File: src/rtl/seg7_pkg.sv
// rtl/seg7_pkg.sv - shared glyph constants, FSM states and defaults for seg7 capture
package seg7_pkg;

    localparam int SETTLE_CYCLES_DEFAULT = 4;

    // Active-low segments, bit 6 = g down to bit 0 = a
    localparam logic [6:0] GLYPH_0 = 7'b1000000;
    localparam logic [6:0] GLYPH_1 = 7'b1111001;
    localparam logic [6:0] GLYPH_2 = 7'b0100100;
    localparam logic [6:0] GLYPH_3 = 7'b0110000;
    localparam logic [6:0] GLYPH_4 = 7'b0011001;
    localparam logic [6:0] GLYPH_5 = 7'b0010010;
    localparam logic [6:0] GLYPH_6 = 7'b0000010;
    localparam logic [6:0] GLYPH_7 = 7'b1111000;
    localparam logic [6:0] GLYPH_8 = 7'b0000000;
    localparam logic [6:0] GLYPH_9 = 7'b0010000;
    localparam logic [6:0] GLYPH_A = 7'b0001000;
    localparam logic [6:0] GLYPH_B = 7'b0000011;
    localparam logic [6:0] GLYPH_C = 7'b1000110;
    localparam logic [6:0] GLYPH_D = 7'b0100001;
    localparam logic [6:0] GLYPH_E = 7'b0000110;
    localparam logic [6:0] GLYPH_F = 7'b0001110;

    typedef enum logic [1:0] {
        WAIT_SEL = 2'd0,
        SETTLING = 2'd1,
        HELD     = 2'd2
    } state_t;

endpackage

File: src/rtl/seg7_decode.sv
// rtl/seg7_decode.sv - maps an active-low segment pattern back to its hex nibble
module seg7_decode
    import seg7_pkg::*;
(
    input  logic [6:0] seg,
    output logic [3:0] nibble,
    output logic       bad
);

    always_comb begin
        nibble = 4'h0;
        bad    = 1'b0;
        case (seg)
            GLYPH_0: nibble = 4'h0;
            GLYPH_1: nibble = 4'h1;
            GLYPH_2: nibble = 4'h2;
            GLYPH_3: nibble = 4'h3;
            GLYPH_4: nibble = 4'h4;
            GLYPH_5: nibble = 4'h5;
            GLYPH_6: nibble = 4'h6;
            GLYPH_7: nibble = 4'h7;
            GLYPH_8: nibble = 4'h8;
            GLYPH_9: nibble = 4'h9;
            GLYPH_A: nibble = 4'hA;
            GLYPH_B: nibble = 4'hB;
            GLYPH_C: nibble = 4'hC;
            GLYPH_D: nibble = 4'hD;
            GLYPH_E: nibble = 4'hE;
            GLYPH_F: nibble = 4'hF;
            default: bad = 1'b1;
        endcase
    end

endmodule

File: src/rtl/seg7_capture.sv
// rtl/seg7_capture.sv - recovers digits and whole frames from a multiplexed 7-segment display bus
module seg7_capture
    import seg7_pkg::*;
#(
    parameter int SETTLE_CYCLES = SETTLE_CYCLES_DEFAULT
) (
    input  logic        clk,
    input  logic        rst,
    input  logic [7:0]  AN,
    input  logic [6:0]  Cnode,
    input  logic [7:0]  digit_en,
    output logic        live_valid,
    output logic [2:0]  live_sel,
    output logic [3:0]  live_digit,
    output logic        live_bad,
    output logic        frame_valid,
    output logic [31:0] frame_digits,
    output logic [7:0]  frame_bad
);

    localparam logic [7:0] SETTLE_LAST = 8'(SETTLE_CYCLES);

    logic [7:0]  an_q;
    logic [6:0]  cn_q;
    logic [7:0]  an_low;
    logic        sample_sel;
    logic [2:0]  sample_idx;
    logic        same;

    state_t      state, state_next;
    logic [7:0]  cnt, cnt_next;
    logic [7:0]  st_an, st_an_next;
    logic [6:0]  st_cn, st_cn_next;
    logic        accept;

    logic [3:0]  dec_nibble;
    logic        dec_bad;

    logic [31:0] work_digits, work_digits_next;
    logic [7:0]  work_bad, work_bad_next;
    logic [7:0]  seen, seen_next;
    logic        complete;

    seg7_decode u_decode (
        .seg    (cn_q),
        .nibble (dec_nibble),
        .bad    (dec_bad)
    );

    // A select is a sample with exactly one anode driven low
    always_comb begin
        an_low     = ~an_q;
        sample_sel = (an_low != 8'd0) && ((an_low & (an_low - 8'd1)) == 8'd0);
        sample_idx = 3'd0;
        for (int i = 0; i < 8; i++) begin
            if (an_low[i]) sample_idx = 3'(i);
        end
        same = (an_q == st_an) && (cn_q == st_cn);
    end

    always_ff @(posedge clk) begin
        if (rst) begin
            state <= WAIT_SEL;
            cnt   <= 8'd0;
            st_an <= 8'd0;
            st_cn <= 7'd0;
        end else begin
            state <= state_next;
            cnt   <= cnt_next;
            st_an <= st_an_next;
            st_cn <= st_cn_next;
        end
    end

    always_comb begin
        state_next = state;
        cnt_next   = cnt;
        st_an_next = st_an;
        st_cn_next = st_cn;
        accept     = 1'b0;
        case (state)
            WAIT_SEL: begin
                if (sample_sel) begin
                    state_next = SETTLING;
                    cnt_next   = 8'd1;
                    st_an_next = an_q;
                    st_cn_next = cn_q;
                end
            end
            SETTLING: begin
                if (!sample_sel) begin
                    state_next = WAIT_SEL;
                end else if (same) begin
                    cnt_next = cnt + 8'd1;
                    if (cnt_next == SETTLE_LAST) begin
                        accept     = 1'b1;
                        state_next = HELD;
                    end
                end else begin
                    cnt_next   = 8'd1;
                    st_an_next = an_q;
                    st_cn_next = cn_q;
                end
            end
            HELD: begin
                if (!sample_sel) begin
                    state_next = WAIT_SEL;
                end else if (!same) begin
                    state_next = SETTLING;
                    cnt_next   = 8'd1;
                    st_an_next = an_q;
                    st_cn_next = cn_q;
                end
            end
            default: state_next = WAIT_SEL;
        endcase
    end

    // A digit landing on the completion edge is folded into the latched frame
    always_comb begin
        work_digits_next = work_digits;
        work_bad_next    = work_bad;
        seen_next        = seen;
        if (accept) begin
            work_digits_next[4*sample_idx +: 4] = dec_nibble;
            work_bad_next[sample_idx]           = dec_bad;
            seen_next[sample_idx]               = 1'b1;
        end
        complete = (digit_en != 8'd0) && ((seen & digit_en) == digit_en);
        if (complete) seen_next = 8'd0;
    end

    always_ff @(posedge clk) begin
        if (rst) begin
            an_q         <= 8'd0;
            cn_q         <= 7'd0;
            work_digits  <= 32'd0;
            work_bad     <= 8'd0;
            seen         <= 8'd0;
            live_valid   <= 1'b0;
            live_sel     <= 3'd0;
            live_digit   <= 4'd0;
            live_bad     <= 1'b0;
            frame_valid  <= 1'b0;
            frame_digits <= 32'd0;
            frame_bad    <= 8'd0;
        end else begin
            an_q        <= AN;
            cn_q        <= Cnode;
            work_digits <= work_digits_next;
            work_bad    <= work_bad_next;
            seen        <= seen_next;
            live_valid  <= accept;
            live_sel    <= accept ? sample_idx : 3'd0;
            live_digit  <= accept ? dec_nibble : 4'd0;
            live_bad    <= accept ? dec_bad : 1'b0;
            frame_valid <= complete;
            if (complete) begin
                frame_digits <= work_digits_next;
                frame_bad    <= work_bad_next;
            end
        end
    end

endmodule

File: config.mk
export PLATFORM = ihp-sg13g2
export DESIGN_NAME = seg7_capture
export DESIGN_NICKNAME = d
export VERILOG_FILES = /design/src/rtl/seg7_pkg.sv /design/src/rtl/seg7_decode.sv /design/src/rtl/seg7_capture.sv
export SDC_FILE = /design/constraint.sdc
export NUM_CORES = 1
export LEC_CHECK = 0
export ABC_AREA = 1
export BUFFER_PORTS_ARGS = -buffer_cell sg13g2_buf_2
export CELL_PAD_IN_SITES_DETAIL_PLACEMENT = 1
export CELL_PAD_IN_SITES_GLOBAL_PLACEMENT = 1
export CORE_ASPECT_RATIO = 1.4
export CORE_MARGIN = 20
export CORE_UTILIZATION = 50
export DETAILED_ROUTE_END_ITERATION = 8
export GPL_TIMING_DRIVEN = 0
export PLACE_DENSITY = 0.95
export SYNTH_ARGS = -nofsm -noshare
export SYNTH_HDL_FRONTEND = slang
export SYNTH_SLANG_ARGS = --single-unit
File: constraint.sdc
create_clock -name clk -period 2.55 [get_ports clk]
set_input_delay 0.51 -clock clk [delete_from_list [all_inputs] [get_ports clk]]
set_output_delay 0.51 -clock clk [all_outputs]
set_load 0.005 [all_outputs]
==> flow_results.org, run 1 <==
** Run status
- Run status :: finished, violations left
- The checks that failed: fanout limit.

** Logic synthesis
- For this run, the number of Yosys warnings is 1.
- Synthesis produced a netlist whose cell count is 807.
- Sequential elements use between 50 and 60% of the synthesized area.
- Synthesized-area fraction occupied by and/or/nand/nor cells :: between 30 and 40%
- By area, the combinational part of the netlist is dominated by simple AND/OR/NAND/NOR gates.
- Post-synthesis cell area :: 12,600 um2
- After synthesis, the share of cell area in mux cells is 0%.
- In the synthesized netlist the dominant register cell turns out to be sg13g2_dfrbpq_1.
- The synthesized netlist devotes 5.80% of its cell area to compound gates.
- Number of distinct library cells after synthesis :: 31
- A synthesized cell averages between 15 and 20 um2.
- After Yosys synthesis, XOR and XNOR cells account for 1.61% of the synthesized area.
- Seq cells post-synth :: 138

** Timing
- Pins over their fanout limit :: 1
- The number of failing hold endpoints at the final stage was 0.
- In the final timing run, aggregate negative setup slack is 0 ns.
- Unrepaired setup endpoints after global routing :: no
- Finish-stage setup viols :: 0
- At the pin with the least slew margin, the transition time is around 0.39 ns.
- The final critical path takes up 89.1% of the cycle.
- For the finished layout, the period the worst path requires is between 2 and 2.5 ns.
- Final max-slew violation count :: 0
- In the post-route analysis, the smallest setup slack over all paths is 0.277 ns.
- Fin Clk Skew :: approximately 0.011 ns
- In this run the tightest slew margin relative to its limit is 84.5%.
- Top achievable clock speed :: approximately 0.44 GHz

** Floorplan
- The die is 174 um wide.
- Tap insertion was completed with 0 tapcells.
- The initialized floorplan defines 48 standard-cell rows.
- Area of the die :: 39,700 um2
- 75 I/O pins were placed.
- Height of the die :: 228 um
- The total area inside the core boundary comes to around 24,000 um2.
- For this configuration, the core starts out at a cell density of between 50% and 60%.

** Routing
- Routed via count :: between 6,000 and 7,000
- Sum of routed wire length over all layers :: 31.0 mm
- Before antenna repair, the detailed router went through 5 iterations.
- The count of nets left with antenna violations once routing finished came out at 0.
- Number of design-rule violations left by the first detailed-router iteration :: 347
- Routed vias/inst :: 5.69
- After detailed routing, the average wire length per cell comes to 28.2 um.
- DRC :: 0

** Finish
- The final layout contains 1,118 nets.
- The repair_antennas step left the layout with diodes totalling 0.
- Leading cell type in the layout, fill and taps excluded :: sg13g2_nand2_1
- Commonest cells after routing, fill and taps aside :: 185 x sg13g2_nand2_1, 138 x sg13g2_dfrbpq_1, 138 x sg13g2_tiehi, 84 x sg13g2_buf_2
- At the end of the flow the core is filled with cells to roughly 66%.
- The finished layout holds 1,101 standard cells, fillers aside.
- Layout Area Growth over Synthesis :: 26.9%
- Of the cells placed in the final design, the portion with a size suffix greater than 1 is 20.9%.

** Power
- Power Density :: 364 nW/um2
- The analysis attributes to cell leakage a power of 492 nW.
- Proportion of power drawn by the clock network :: 46.4%
- Logic pwr share :: around 2.9%
- Fraction of power spent switching nets :: ~17%
- Sequential cells account for just over 50% of the total power.
- Net switching power :: 0.000968 W
- Cell internal power was estimated by the tool at 0.00486 W.
- IR analysis of the VDD net gives a maximum drop of 4.44 mV.

** Global routing
- The number of global-route vias before repair is roughly 6,500.
- Global routing used a little over a tenth of the available tracks.
- For this run the aggregate overflow at the end of global routing stands at 0.
- Wire length of the first global-routing pass :: around 48 mm
- Maximum number of pins on one net before global-route repair :: 17
- The initial antenna violation count was 0.

** Placement
- After detailed placement, the design holds a cell count of 1,042.
- Detailed placement ended at an HPWL of 21.3 mm.
- Worst setup timing slack at the placement stage :: 0.401 ns
- The congestion estimate from routability-driven global placement came to between 0.5 and 0.6.
- Buffers placed on the I/O ports in this run total 73.

** CTS
- The tree built by TritonCTS fans out to 138 sinks.
- Post-cts sizing count :: 0
- Clock Tree Root :: sg13g2_buf_8
- Clock input transition at the sequential cells of the worst setup and hold paths :: roughly 0.03 ns
- Insertion delay to the later sink of the worst-skew pair :: 0.38 ns
- Max clock buf depth :: 3
- TritonCTS built the clock tree.
- Buffers added to address setup during post-CTS repair amount to 0.
- Deepest level of the CTS H-tree :: 5
- TritonCTS created 49 clock buffers.
- After clock tree synthesis, the flow added hold-fix buffers numbering 0.

** Worst setup path
- STA classifies the critical path endpoint as a register.
- The most numerous cell type found on the critical path is sg13g2_nand2_2.
- Startpoint Class :: register
- Terminus of the critical flop-to-flop path :: frame_digits[31]$_SDFFE_PP0P_
- In this run the worst path has a maximum fanout of 8.
- Reg-to-reg slack, setup :: 0.28 ns
- Critical Path Start :: an_q[7]$_SDFF_PP0_
- At the worst endpoint, the arrival time is 2.53 ns.
- Cell at the slowest stage of the critical path :: sg13g2_dfrbpq_1
- Number of cells traversed by the worst register-to-register path :: 13
- Start of the worst register-to-register path :: an_q[7]$_SDFF_PP0_
- Data on the critical path is required at its endpoint by 2.80 ns.
- By startpoint and endpoint, the worst setup path is classified as register to register.
- Endpoint of the most critical setup path :: frame_digits[31]$_SDFFE_PP0P_
- The largest single stage delay on the critical path is ~0.26 ns.
- The critical path goes through nand2_2 -> nor2_2 -> xor2_1 -> nand3_1 -> inv_2 -> buf_8 -> buf_1 -> buf_16 -> buf_1 -> nand4_1 -> nand2_1 -> nand2_2 -> nand2_2.

** Min path
- Along the worst hold path, the cell count comes to 2.
- The worst hold path belongs to the class primary input to register.

** Flow run
- Count of max-cap constraint violations :: 0
[critical path, delay by kind of cell (launching register included)]
family,cells,cell delay (ns)
and+or+nand+nor,7,0.93
buffers and inverters,5,0.77
xor gates and xnor gates,1,0.20
DFF,1,0.26
[stage by stage]
step | hold WS [ns] | total power, W | cell area [um2]
2_1_floorplan | 0.275 | 0.00308 | 13600
3_3_place_gp | 0.282 | 0.00312 | 14300
3_5_place_dp | 0.285 | 0.00313 | 14400
4_1_cts | 0.277 | 0.00583 | 16000
5_1_grt | 0.263 | 0.00597 | 16000
6_report | 0.292 | 0.00583 | 16000
[cells in the mapped netlist (4+ instances only)]
master | n | area share [%]
sg13g2_and3_1 | 17 | 1.7
sg13g2_nor3_1 | 21 | 1.5
sg13g2_inv_2 | 4 | 0.23
sg13g2_o21ai_1 | 18 | 1.3
sg13g2_nand3_1 | 41 | 3.0
sg13g2_buf_1 | 15 | 0.86
sg13g2_inv_1 | 60 | 2.6
sg13g2_nand4_1 | 15 | 1.3
sg13g2_xnor2_1 | 4 | 0.46
sg13g2_buf_2 | 11 | 0.79
sg13g2_nand2b_1 | 19 | 1.4
sg13g2_nand2_1 | 185 | 11
sg13g2_nor2b_1 | 23 | 1.7
sg13g2_nor2_1 | 70 | 4.0
sg13g2_a21oi_1 | 54 | 3.9
sg13g2_buf_4 | 10 | 1.2
sg13g2_dfrbpq_1 | 138 | 54
sg13g2_xor2_1 | 10 | 1.2
sg13g2_nor2_2 | 11 | 0.95
sg13g2_nand2_2 | 59 | 5.1
[layout make-up]
type                            instances  area, um2
Fill cell                            1620       8300
Sequential cell                       138       6760
Multi-Input combinational cell        561       4980
Clock buffer                           49       1500
Tie cell                              138       1000
Timing Repair Buffer                   98        844
Buffer                                 40        470
Inverter                               67        388
Clock inverter                         10       54.4
[registers in the layout (all words and copies together) (netlist names)]
| name | count |
|---|---|
| cn_q | 7 |
| st_cn | 7 |
| cnt | 8 |
| work_bad | 8 |
| live_digit | 4 |
| live_valid | 1 |
| an_q | 8 |
| frame_valid | 1 |
| live_sel | 3 |
| frame_digits | 32 |
| st_an | 8 |
| live_bad | 1 |
| frame_bad | 8 |
| state | 2 |
| work_digits | 32 |
| seen | 8 |
[worst min-delay path by stage]
stage                                      start  slack, ns                            to
finish                                     AN[2]       0.29            an_q[2]$_SDFF_PP0_
global route                            Cnode[6]       0.26            cn_q[6]$_SDFF_PP0_
CTS                                     Cnode[6]       0.28            cn_q[6]$_SDFF_PP0_
detailed placement  frame_digits[6]$_SDFFE_PP0P_       0.28  frame_digits[6]$_SDFFE_PP0P_
global placement    frame_digits[0]$_SDFFE_PP0P_       0.28  frame_digits[0]$_SDFFE_PP0P_
floorplan                   seen[2]$_SDFFE_PP0P_       0.27          seen[2]$_SDFFE_PP0P_
[power groups by stage]
stage	Sequential [W]	Clock (W)	Combinational, W
after floorplan	0.00297	0	0.000104
after global placement	0.00298	0	0.000146
after detailed placement	0.00298	0	0.000159
after CTS	0.00295	0.00271	0.000162
after global routing	0.00295	0.00283	0.000190
final	0.00295	0.00271	0.000171
[metal layers]
metal	routed length, um	track usage, %	up-vias
Metal1	-	-	3118
Metal2	18500	31.3	2948
Metal3	11000	13.3	202
Metal4	1490	0.688	2
Metal5	17	0	-
[kinds of logic after synthesis]
group / count (synthesis)
buffers and inverters: 107
AO/OA/AOI/OAI: 78
flip-flops: 138
XOR/XNOR: 14
AND/OR/NAND/NOR: 469
other: 1
(Power assumes the default switching activity.)
==> inputs of run 2 (changes only) <==
--- a/config.mk
+++ b/config.mk
@@ -13,5 +13,7 @@
 export CORE_MARGIN = 20
-export CORE_UTILIZATION = 50
+export CORE_UTILIZATION = 51
+export CTS_BUF_LIST = sg13g2_buf_8
 export DETAILED_ROUTE_END_ITERATION = 8
 export GPL_TIMING_DRIVEN = 0
+export MAX_ROUTING_LAYER = Metal4
 export PLACE_DENSITY = 0.95
==> constraint.sdc (replaced) <==
create_clock -name clk -period 2.55 [get_ports clk]
set_input_delay 0.6375 -clock clk [delete_from_list [all_inputs] [get_ports clk]]
set_output_delay 0.6375 -clock clk [all_outputs]
set_load 0.005 [all_outputs]
==> run 2 against run 1 <==
The run still ends with fanout limit unresolved. Clock skew down 0.0021 ns. Sequential share of layout area up 0.94 points. First-iteration DRC count up 20%. Non-clock buffer count unchanged. Critical path depth fell by 1. Die area decreased by 1.6%. Register-to-register slack improved by 0.07 ns. Critical path type unchanged. Highest routed layer is now Metal4.
==> flow_results.org, run 2 (same netlist as run 1, synthesis figures left out) <==
** Timing
- Final worst-path cycle share :: 86.3% (was 89.1%)
- The post-route worst hold slack came to 0.292 ns (about the same).
- The number of failing hold endpoints at the final stage came to 0 (unchanged).
- Final max-slew violation count :: 0 (unchanged)
- Finish-stage setup viols :: 0 (unchanged)
- The final critical delay including setup and external delays is 2.20 ns (was 2.27 ns).
- The worst clock skew came to 0.00934 ns (was 0.0115 ns).
- The number of max-fanout violations in the final report was 1 (unchanged).
- The maximum clock frequency was 0.454 GHz (was 0.440 GHz).
- Setup ws final :: 0.349 ns (was 0.277 ns)
- The actual transition at the worst max-transition pin came to 0.367 ns (was 0.389 ns).
- The final total negative setup slack was 0 ns (unchanged).
- Unrepaired setup endpoints after global routing :: no (unchanged)
- Max-slew headroom at the worst pin :: 85.4% (was 84.5%)

** CTS
- The clock root buffer is sg13g2_buf_8 (unchanged).
- The H-tree depth reported by CTS is 5 (unchanged).
- Clock input transition at the sequential cells of the worst setup and hold paths :: 0.03 ns (about the same)
- Number of clock sinks :: 138 (unchanged)
- The latest clock arrival within the worst-skew pair is 0.31 ns (was 0.38 ns).
- Post-CTS Setup Bufs :: 0 (unchanged)
- Post-cts sizing count :: 0 (unchanged)
- Number of buffers added by the clock tree synthesis step :: 49 (unchanged)
- The CTS tree was done (unchanged).
- The number of buffers added to fix hold violations after cts was 0 (unchanged).
- Max clock buf depth :: 3 (unchanged)

** Worst setup path
- Endpoint required time on the critical path :: 2.72 ns (was 2.80 ns)
- Startpoint Class :: register (unchanged)
- Type of destination of the critical path :: register (unchanged)
- CP max FO :: 8 (unchanged)
- Endpoint arrival time on the critical path :: 2.37 ns (was 2.53 ns)
- The cell with the largest stage delay on the worst path is sg13g2_dfrbpq_1 (unchanged).
- The critical path buffer and inverter count is 5 (unchanged).
- Dominant delay contributor by cell family on the critical path :: simple AND/OR/NAND/NOR gates (unchanged)
- Crit path cell chain: nand2_2 -> nor2_2 -> xor2_1 -> nand3_1 -> inv_2 -> buf_8 -> buf_1 -> buf_16 -> buf_1 -> nand4_1 -> nand3_1 -> nand2_1 (was nand2_2 -> nor2_2 -> xor2_1 -> nand3_1 -> inv_2 -> buf_8 -> buf_1 -> buf_16 -> buf_1 -> nand4_1 -> nand2_1 -> nand2_2 -> nand2_2).
- Delay of the slowest cell on the worst path :: 0.27 ns (was 0.26 ns)
- The type of the worst setup path is register to register (unchanged).

** Finish
- The count of filler cells inserted in the layout is 1,625 (was 1,620).
- The number of inserted diodes was 0 (unchanged).
- Final core utilization :: 65.1% (was 65.9%)
- Layout Nets :: 1,118 (unchanged)
- Largest registers ranked by flip-flop count: frame_digits x32, work_digits x32 (unchanged).
- Fraction of layout cells with a size suffix above 1 :: 20.9% (unchanged)
- Leading cell type in the layout, fill and taps excluded :: sg13g2_nand2_1 (unchanged)
- The non-filler instance count after layout came to 1,101 (unchanged).
- Commonest cells after routing, fill and taps aside :: 185 x sg13g2_nand2_1, 138 x sg13g2_dfrbpq_1, 138 x sg13g2_tiehi, 84 x sg13g2_buf_2 (unchanged)
- The layout-stage area growth over the synthesis result was 24.2% (was 26.9%).

** Placement
- Global placement routability congestion :: 0.634 (was 0.512)
- The count of buffers inserted at the top-level ports was 73 (unchanged).
- HPWL after DPL :: 20.8 mm (was 21.3 mm)
- The worst setup timing slack at the placement stage came to 0.197 ns (was 0.401 ns).
- The total instance count after detailed placement is 1,042 (unchanged).

** Routing
- Sum of routed wire length over all layers :: 29.3 mm (was 31.0 mm)
- The sum of Metal4 wire segment lengths after detailed routing came to 1.15 mm (was 1.49 mm).
- The post-detailed-route wirelength per cell came to 26.6 um (was 28.2 um).
- The detailed-routed wire length on Metal3 is 10.5 mm (was 11.0 mm).
- Antenna violation net count after detailed routing :: 0 (unchanged)
- Routed via count :: 6,257 (was 6,270)
- Routed vias/inst :: 5.68 (was 5.69)
- The Metal2 wire length is 17.7 mm (was 18.5 mm).
- Number of iterations in the first detailed-routing pass :: 5 (unchanged)
- DRC :: 0 (unchanged)
- Number of design-rule violations left by the first detailed-router iteration :: 415 (was 347)

** Global routing
- The largest net degree at the start of global routing is 17 (unchanged).
- Global-route total usage across every layer :: 14.4% (was 10.7%)
- Wire length of the first global-routing pass :: 46.0 mm (was 47.5 mm)
- The initial antenna violation count came to 0 (unchanged).
- The number of global-route vias before repair was 6,398 (was 6,478).
- The total congestion overflow came to 0 (unchanged).

** Floorplan
- The width of the die was 173 um (was 174 um).
- Number of tap cells inserted :: 0 (unchanged)
- The starting density of the core was 52.4% (was 51.9%).
- Std-Cell Rows :: 48 (unchanged)
- The core area is 24,000 um2 (was 24,300 um2).
- Height of the die :: 226 um (was 228 um)
- The total die area is 39,100 um2 (was 39,700 um2).
- The number of I/O pins was 75 (unchanged).

** Power
- Internal cell power :: 0.00441 W (was 0.00486 W)
- Fraction of power spent switching nets :: 16.5% (was 16.6%)
- Leakage power :: 486 nW (was 492 nW)
- The net switching power came to 0.000872 W (was 0.000968 W).
- Maximum resistive drop on vdd :: 4.66 mV (was 4.44 mV)
- Logic pwr share :: 3.2% (was 2.9%)
- Proportion of power drawn by the clock network :: 40.9% (was 46.4%)
- The sequential cell fraction of total power was 55.9% (was 50.6%).
- Power Density :: 337 nW/um2 (was 364 nW/um2)

** Run status
- Run status :: finished, violations left (unchanged)
- Violations in the final reports :: fanout limit (unchanged)

** Min path
- Tightest Hold Check Type :: register to register (was primary input to register)

** Flow run
- The total of max-cap violations was 0 (unchanged).
-- run 2: changes by cell type in the layout (fill, tap and decap cells not counted) --
cell,before,now
sg13g2_buf_16,17,1
sg13g2_buf_8,36,52
-- run 2: per-layer routing --
| layer | part of all wire [%] | GRT usage, % | vias up |
|---|---|---|---|
| Metal4 | 3.9 | 0.105 | 0 |
| Metal1 | - | - | 3128 |
| Metal2 | 60 | 30.6 | 2959 |
| Metal3 | 36 | 13.0 | 170 |
| Metal5 | 0 | - | - |
-- run 2: final timing paths --
path / start / endpoint / slack (ns) / depth (start not counted)
setup / recovery: an_q[6]$_SDFF_PP0_ / frame_bad[7]$_SDFFE_PP0P_ / 0.35 / 12
hold / removal: work_digits[21]$_SDFF_PP0_ / work_digits[21]$_SDFF_PP0_ / 0.29 / 2
setup reg to reg: an_q[6]$_SDFF_PP0_ / frame_bad[7]$_SDFFE_PP0P_ / 0.35 / 12
hold reg to reg: work_digits[21]$_SDFF_PP0_ / work_digits[21]$_SDFF_PP0_ / 0.29 / 2
-- run 2: worst reg2reg max path: cells and delay by family, from the launching register on --
kind / cells / stage delay [ns]
buf+inv: 5 / 0.76
xor+xnor: 1 / 0.19
simple gates: 6 / 0.85
flops: 1 / 0.27
-- run 2: through the flow --
stage / instance area, um2 / power, W
final: 15700 / 0.00528
after global routing: 15700 / 0.00542
after CTS: 15700 / 0.00528
after detailed placement: 14400 / 0.00313
after global placement: 14300 / 0.00312
after floorplan: 13600 / 0.00308
-- run 2: power groups by stage --
stage	clock network (W)	registers, W	logic, W
floorplan	0	0.00297	0.000104
global placement	0	0.00298	0.000146
detailed placement	0	0.00298	0.000159
CTS	0.00217	0.00295	0.000162
global route	0.00228	0.00295	0.000189
finish	0.00216	0.00295	0.000169
-- run 2: final cells by class --
cell class	count	area, um2	share of cell area (%)
plain buffers	40	470	3.00
clock buffers	49	1160	7.38
clock inverters	10	54.4	0.348
inverters	67	388	2.48
multi-input cells	561	4980	31.8
flip-flops and latches	138	6760	43.2
tie cells	138	1000	6.40
repair buffers	98	844	5.39
